==> config.mk <==
export PLATFORM = ihp-sg13g2
export DESIGN_NAME = alu_decode_unit
export DESIGN_NICKNAME = d
export VERILOG_FILES = /design/src/rtl/alu_decode_unit.sv
export SDC_FILE = /design/constraint.sdc
export NUM_CORES = 1
export LEC_CHECK = 0
export ABC_CLOCK_PERIOD_IN_PS = 1900
export BUFFER_PORTS_ARGS = -buffer_cell sg13g2_buf_4
export CORE_UTILIZATION = 57
export CTS_CLUSTER_SIZE = 6
export DETAILED_ROUTE_END_ITERATION = 8
export PLACE_DENSITY = 0.8
export SLEW_MARGIN = 0
export SYNTH_ARGS = -nofsm -noshare
export SYNTH_HDL_FRONTEND = slang
export SYNTH_SLANG_ARGS = --single-unit
==> constraint.sdc <==
create_clock -name clk -period 1.9 [get_ports clk]
set_input_delay 0.19 -clock clk [delete_from_list [all_inputs] [get_ports clk]]
set_output_delay 0.19 -clock clk [all_outputs]
set_load 0.03 [all_outputs]
==> src/rtl/alu_decode_unit.sv <==
// -----------------------------------------------------------------------------
// alu_decode_unit
// Execute stage of the 16-bit processor. The instruction word is sliced into
// its fields combinationally so the external register-file muxes can return
// r1/r2 in the same cycle. The selected ALU operation is then executed and
// registered together with a one-hot destination strobe. A 4-bit flag
// register {Z,N,C,V} drives conditional execution.
//
// Ports:
//   clk         in   system clock, rising edge
//   rst         in   synchronous active-high reset, highest priority
//   inst_valid  in   inst/r1/r2 valid this cycle
//   inst[15:0]  in   instruction word {cond,op,dest,src1,src2,x}
//   r1, r2      in   operands returned by the external register muxes
//   cond        out  inst[15:14]
//   op_code     out  inst[13:10]
//   dest_reg    out  inst[9:7]
//   src_reg1    out  inst[6:4]
//   src_reg2    out  inst[3:1]
//   shift       out  inst[6:0] immediate / shift amount
//   alu_result  out  registered result
//   dest_onehot out  registered one-hot write select (bit n = register n)
//   wr_en       out  registered one-cycle write strobe
//   flags       out  registered {Z,N,C,V}
// -----------------------------------------------------------------------------
module alu_decode_unit (
    input  logic        clk,
    input  logic        rst,
    input  logic        inst_valid,
    input  logic [15:0] inst,
    input  logic [15:0] r1,
    input  logic [15:0] r2,
    output logic [1:0]  cond,
    output logic [3:0]  op_code,
    output logic [2:0]  dest_reg,
    output logic [2:0]  src_reg1,
    output logic [2:0]  src_reg2,
    output logic [6:0]  shift,
    output logic [15:0] alu_result,
    output logic [7:0]  dest_onehot,
    output logic        wr_en,
    output logic [3:0]  flags
);

    localparam logic [3:0] OP_ADD = 4'b0000;
    localparam logic [3:0] OP_SUB = 4'b0001;
    localparam logic [3:0] OP_AND = 4'b0010;
    localparam logic [3:0] OP_OR  = 4'b0011;
    localparam logic [3:0] OP_XOR = 4'b0100;
    localparam logic [3:0] OP_NOT = 4'b0101;
    localparam logic [3:0] OP_MOV = 4'b0110;
    localparam logic [3:0] OP_LSL = 4'b0111;
    localparam logic [3:0] OP_LSR = 4'b1000;
    localparam logic [3:0] OP_LDI = 4'b1001;
    localparam logic [3:0] OP_INC = 4'b1010;
    localparam logic [3:0] OP_DEC = 4'b1011;
    localparam logic [3:0] OP_ASR = 4'b1100;
    localparam logic [3:0] OP_ROL = 4'b1101;
    localparam logic [3:0] OP_CMP = 4'b1110;
    localparam logic [3:0] OP_NOP = 4'b1111;

    // Flag bit positions inside {Z,N,C,V}
    localparam int FZ = 3;
    localparam int FN = 2;
    localparam int FC = 1;
    localparam int FV = 0;

    function automatic logic [7:0] decoder3by8(input logic [2:0] sel);
        decoder3by8 = 8'b0000_0001 << sel;
    endfunction

    logic [15:0] alu_result_r;
    logic [7:0]  dest_onehot_r;
    logic        wr_en_r;
    logic [3:0]  flags_r;

    logic [3:0]  sh_s;
    logic [15:0] b_s;
    logic [16:0] sum_s;
    logic [16:0] diff_s;
    logic [15:0] res_s;
    logic        c_s;
    logic        v_s;
    logic        writes_s;
    logic        cond_true_s;
    logic        exec_s;
    logic [3:0]  flags_next_s;

    assign cond     = inst[15:14];
    assign op_code  = inst[13:10];
    assign dest_reg = inst[9:7];
    assign src_reg1 = inst[6:4];
    assign src_reg2 = inst[3:1];
    assign shift    = inst[6:0];
    assign sh_s     = inst[3:0];

    assign alu_result  = alu_result_r;
    assign dest_onehot = dest_onehot_r;
    assign wr_en       = wr_en_r;
    assign flags       = flags_r;

    // Condition evaluation against the flags held before this edge
    always_comb begin
        cond_true_s = 1'b0;
        case (cond)
            2'b00:   cond_true_s = 1'b1;
            2'b01:   cond_true_s = flags_r[FZ];
            2'b10:   cond_true_s = ~flags_r[FZ];
            2'b11:   cond_true_s = flags_r[FC];
            default: cond_true_s = 1'b0;
        endcase
        exec_s = inst_valid & cond_true_s;
    end

    // ALU datapath: result, carry/overflow and whether the op writes back
    always_comb begin
        // INC/DEC reuse the adder/subtractor with a constant second operand
        if ((op_code == OP_INC) || (op_code == OP_DEC)) begin
            b_s = 16'd1;
        end else begin
            b_s = r2;
        end
        sum_s    = {1'b0, r1} + {1'b0, b_s};
        diff_s   = {1'b0, r1} - {1'b0, b_s};
        res_s    = 16'h0000;
        c_s      = flags_r[FC];
        v_s      = flags_r[FV];
        writes_s = 1'b1;
        case (op_code)
            OP_ADD, OP_INC: begin
                res_s = sum_s[15:0];
                c_s   = sum_s[16];
                v_s   = (r1[15] == b_s[15]) && (sum_s[15] != r1[15]);
            end
            OP_SUB, OP_DEC, OP_CMP: begin
                res_s = diff_s[15:0];
                // Carry means "no borrow", i.e. unsigned r1 >= operand
                c_s   = ~diff_s[16];
                v_s   = (r1[15] != b_s[15]) && (diff_s[15] != r1[15]);
                writes_s = (op_code != OP_CMP);
            end
            OP_AND: res_s = r1 & r2;
            OP_OR:  res_s = r1 | r2;
            OP_XOR: res_s = r1 ^ r2;
            OP_NOT: res_s = ~r1;
            OP_MOV: res_s = r1;
            OP_LSL: res_s = r1 << sh_s;
            OP_LSR: res_s = r1 >> sh_s;
            OP_LDI: res_s = {9'b0_0000_0000, shift};
            OP_ASR: res_s = $signed(r1) >>> sh_s;
            // r1 >> 16 is zero, so a rotate by 0 degenerates to r1
            OP_ROL: res_s = (r1 << sh_s) | (r1 >> (5'd16 - {1'b0, sh_s}));
            OP_NOP: writes_s = 1'b0;
            default: begin
                res_s    = 16'h0000;
                writes_s = 1'b0;
            end
        endcase
    end

    // Next-flag selection: NOP leaves everything, others refresh Z/N
    always_comb begin
        flags_next_s = flags_r;
        if (op_code != OP_NOP) begin
            flags_next_s[FZ] = (res_s == 16'h0000);
            flags_next_s[FN] = res_s[15];
            flags_next_s[FC] = c_s;
            flags_next_s[FV] = v_s;
        end else begin
            flags_next_s = flags_r;
        end
    end

    // Registered result, write strobe and flag state
    always_ff @(posedge clk) begin
        if (rst) begin
            alu_result_r  <= 16'h0000;
            dest_onehot_r <= 8'h00;
            wr_en_r       <= 1'b0;
            flags_r       <= 4'h0;
        end else if (exec_s) begin
            flags_r <= flags_next_s;
            if (writes_s) begin
                alu_result_r  <= res_s;
                dest_onehot_r <= decoder3by8(dest_reg);
                wr_en_r       <= 1'b1;
            end else begin
                dest_onehot_r <= 8'h00;
                wr_en_r       <= 1'b0;
            end
        end else begin
            dest_onehot_r <= 8'h00;
            wr_en_r       <= 1'b0;
        end
    end

endmodule

==> out/qor.csv <==
metric,value,unit
run status,"complete, but fails checks",
failing checks,setup timing,
final setup TNS,-4.66,ns
clk buf depth,2,
reg-to-reg endpoint,flags[3],
Setup Skew,0.00613,ns
Critical Path AT,2.63,ns
Yosys cell types,36,
synthesis warning total,1,
die height,190,µm
worst-skew pair later-pin latency,0.17,ns
Post-Synthesis Cells,1237,
largest net degree at the start of global routing,9,
critical path type,input pin to flop,
Clock Tree Root,buf_8,
final core occ,85.8,%
WL per Instance,32.8,µm
CTS HTree Levels,3,
"slowest stage delay, CP",0.24,ns
IO Pins,102,
#FFs+latches synth,29,
sequential-to-total area share from yosys stat,10.3,%
RSZ-0062 raised after global routing,true,
Pwr Density,175,nW/µm²
initial antenna violation count,0,
# rows,40,
"Reg clk slew, reported paths",0.03,ns
final antenna-violating net count,0,
Worst Reg-to-Reg Cells,11,
Mapped Area,13800,µm²
Leakage,417,nW
crit end category,flop,
core footprint,23400,µm²
synth top area cells,"dfrbpq_1 10%, o21ai_1 8.2%, mux2_1 7.3%",
hold-critical path depth,2,
CTS tree,built,
RR Startpoint,flags[3],
Worst Tran Pin Value,0.342,ns
Yosys top cell by area,dfrbpq_1,
drt via density,7.50,
DIE AREA,36200,µm²
fill count,747,
Ant. Diodes,0,
IO Port Bufs,101,
initial core utilization,58.7,%
setup ws final,-0.701,ns
fin crit period,2.60,ns
max-cap viol count,0,
"most used cell, CP",nand4_1,
Pins Over Slew Limit,0,
total track usage,20.4,%
slowest CP cell,nand4_1,
crit-path cells,buf_16 -> nand3b_1 -> buf_4 -> buf_1 -> buf_8 -> nand3_1 -> a221oi_1 -> buf_2 -> buf_2 -> or3_1 -> nand4_1 -> nand3_1 -> buf_4 -> buf_1 -> mux2_1 -> nand4_1 -> nor4_2 -> nand4_1 -> o21ai_1,
syn avg cell area,11.1,µm²
final wirelength,60600,µm
number of CTS-inserted buffers,9,
Startpoint Class,input pin,
Fmax,384,MHz
final setup violating endpoints,15,
post-synth top area share,10.3,%
vias,13800,
DR iter-0 viols,2301,
"Max FO, Critical Path",7,
share of cells above drive strength 1,16.8,%
nets,1897,
first drt pass iteration count,7,
Overflow after GRT,0,
hold path startpoint,inst[8],
vias in the first global route,12100,
Worst EP required,1.93,ns
period utilization,137,%
Layout area overhead,46.1,%
hold path endpoint,dest_onehot[4],
Rel. slew slack,86.4,%
first-pass GRT wire length,85600,µm
VDD IR max,4.41,mV
total clock sinks,29,
drc violations,0,
RD Place Congestion,0.620,
Tap Count,0,
DP HPWL,42200,µm
Reg2Reg Setup Slack,-0.13,ns
die width,190,µm
max-fanout violation count,0,
endpoints failing hold,0,
HP Class,input pin to flop,
cells in the final DEF, fill, tap and decap left out, types with 31 or more instances in the layout:
master	instances
a21o_1	33
a21oi_1	91
a221oi_1	43
a22oi_1	52
buf_1	481
buf_2	95
buf_4	112
buf_8	49
inv_1	48
mux2_1	54
nand2_1	108
nand2b_1	40
nand3_1	51
nor2_1	102
nor2b_1	31
nor3_1	39
o21ai_1	125
power by group:
| part | total, mW | internal [mW] | switching [mW] |
|---|---|---|---|
| Combinational | 2.07 | 0.905 | 1.16 |
| Sequential | 0.881 | 0.866 | 0.0153 |
| Clock | 0.568 | 0.352 | 0.216 |
| Total | 3.52 | 2.12 | 1.40 |
per-layer routing:
metal / global-route usage (%) / routed length (µm) / up-vias
Metal1: - / - / 5654
Metal5: 0.126 / 1270 / -
Metal3: 27.8 / 22200 / 1984
Metal4: 7.39 / 14700 / 240
Metal2: 49.4 / 22500 / 5968
how the worst max path moves through the flow:
| stage | startpoint | cells past startpoint | to | slack [ns] |
|---|---|---|---|---|
| CTS | inst[12] | 18 | flags[3] | -0.24 |
| floorplan | inst[13] | 15 | flags[3] | -0.1 |
| detailed placement | inst[0] | 17 | flags[3] | -0.66 |
| global route | inst[12] | 19 | flags[3] | -0.78 |
| global placement | inst[11] | 16 | flags[3] | -0.49 |
| finish | inst[12] | 19 | flags[3] | -0.70 |
critical path: cells and delay by family:
kind / cells / cell delay, ns
AND/OR/NAND/NOR: 8 / 1.30
multiplexers: 1 / 0.12
buffers and inverters: 8 / 0.74
AO/OA/AOI/OAI: 2 / 0.29
cell type report:
type                    count  area (µm²)  area share [%]
clock buffers               9         212            1.06
inverters                  46         252            1.25
repair buffers            732        7100            35.3
multi-input cells         999       10900            54.2
flip-flops and latches     29        1420            7.07
clock inverters             3        16.3          0.0812
tie cells                  29         210            1.05
kinds of logic after synthesis:
logic type             synth area share (%)
AND/OR/NAND/NOR                        34.6
multiplexers                           12.5
buffers and inverters                  12.1
AO/OA/AOI/OAI                          26.9
XOR/XNOR                               3.48
flip-flops                             10.3
other                                0.0528
synth_stat cells (all sizes together):
cell and n:
buf 162, o21ai 125, nor2 114, nand2 113, a21oi 105, mux2 55, a22oi 52, nand3 51
inv 46, a221oi 43, nor3 42, nand2b 40, nor2b 35, a21o 33, and2 31, dfrbpq 29
nand4 28, xnor2 27, mux4 19, nor4 16, and3 15, or2 14, nand3b 11, and4 9
or3 8, or4 7, xor2 6, tiehi 1
metrics by stage:
step | setup WS (ns) | instances | instance area (µm²) | power, mW | hold WS [ns]
finish | -0.701 | 1847 | 20100 | 3.52 | 0.180
global route | -0.779 | 1847 | 20100 | 3.62 | 0.172
CTS | -0.241 | 1831 | 19700 | 3.25 | 0.170
detailed placement | -0.660 | 1783 | 18900 | 2.62 | 0.301
global placement | -0.494 | 1782 | 18800 | 2.56 | 0.287
floorplan | -0.0979 | 1265 | 14000 | 1.86 | 0.248
state kept, by name, indices dropped and copies added, names as in the netlist:
| signal | cells |
|---|---|
| dest_onehot | 8 |
| wr_en | 1 |
| flags | 4 |
| alu_result | 16 |
timing repair:
item / in CTS / in global routing
setup buffers: 41 / 23
endpoints found under the hold margin: 0 / 0
pin swaps: 46 / 35
endpoints found under the setup margin: 14 / 17
resized for setup: 53 / 41
hold buffers: 0 / 0
Note: power is estimated with default switching activity, not from simulation.
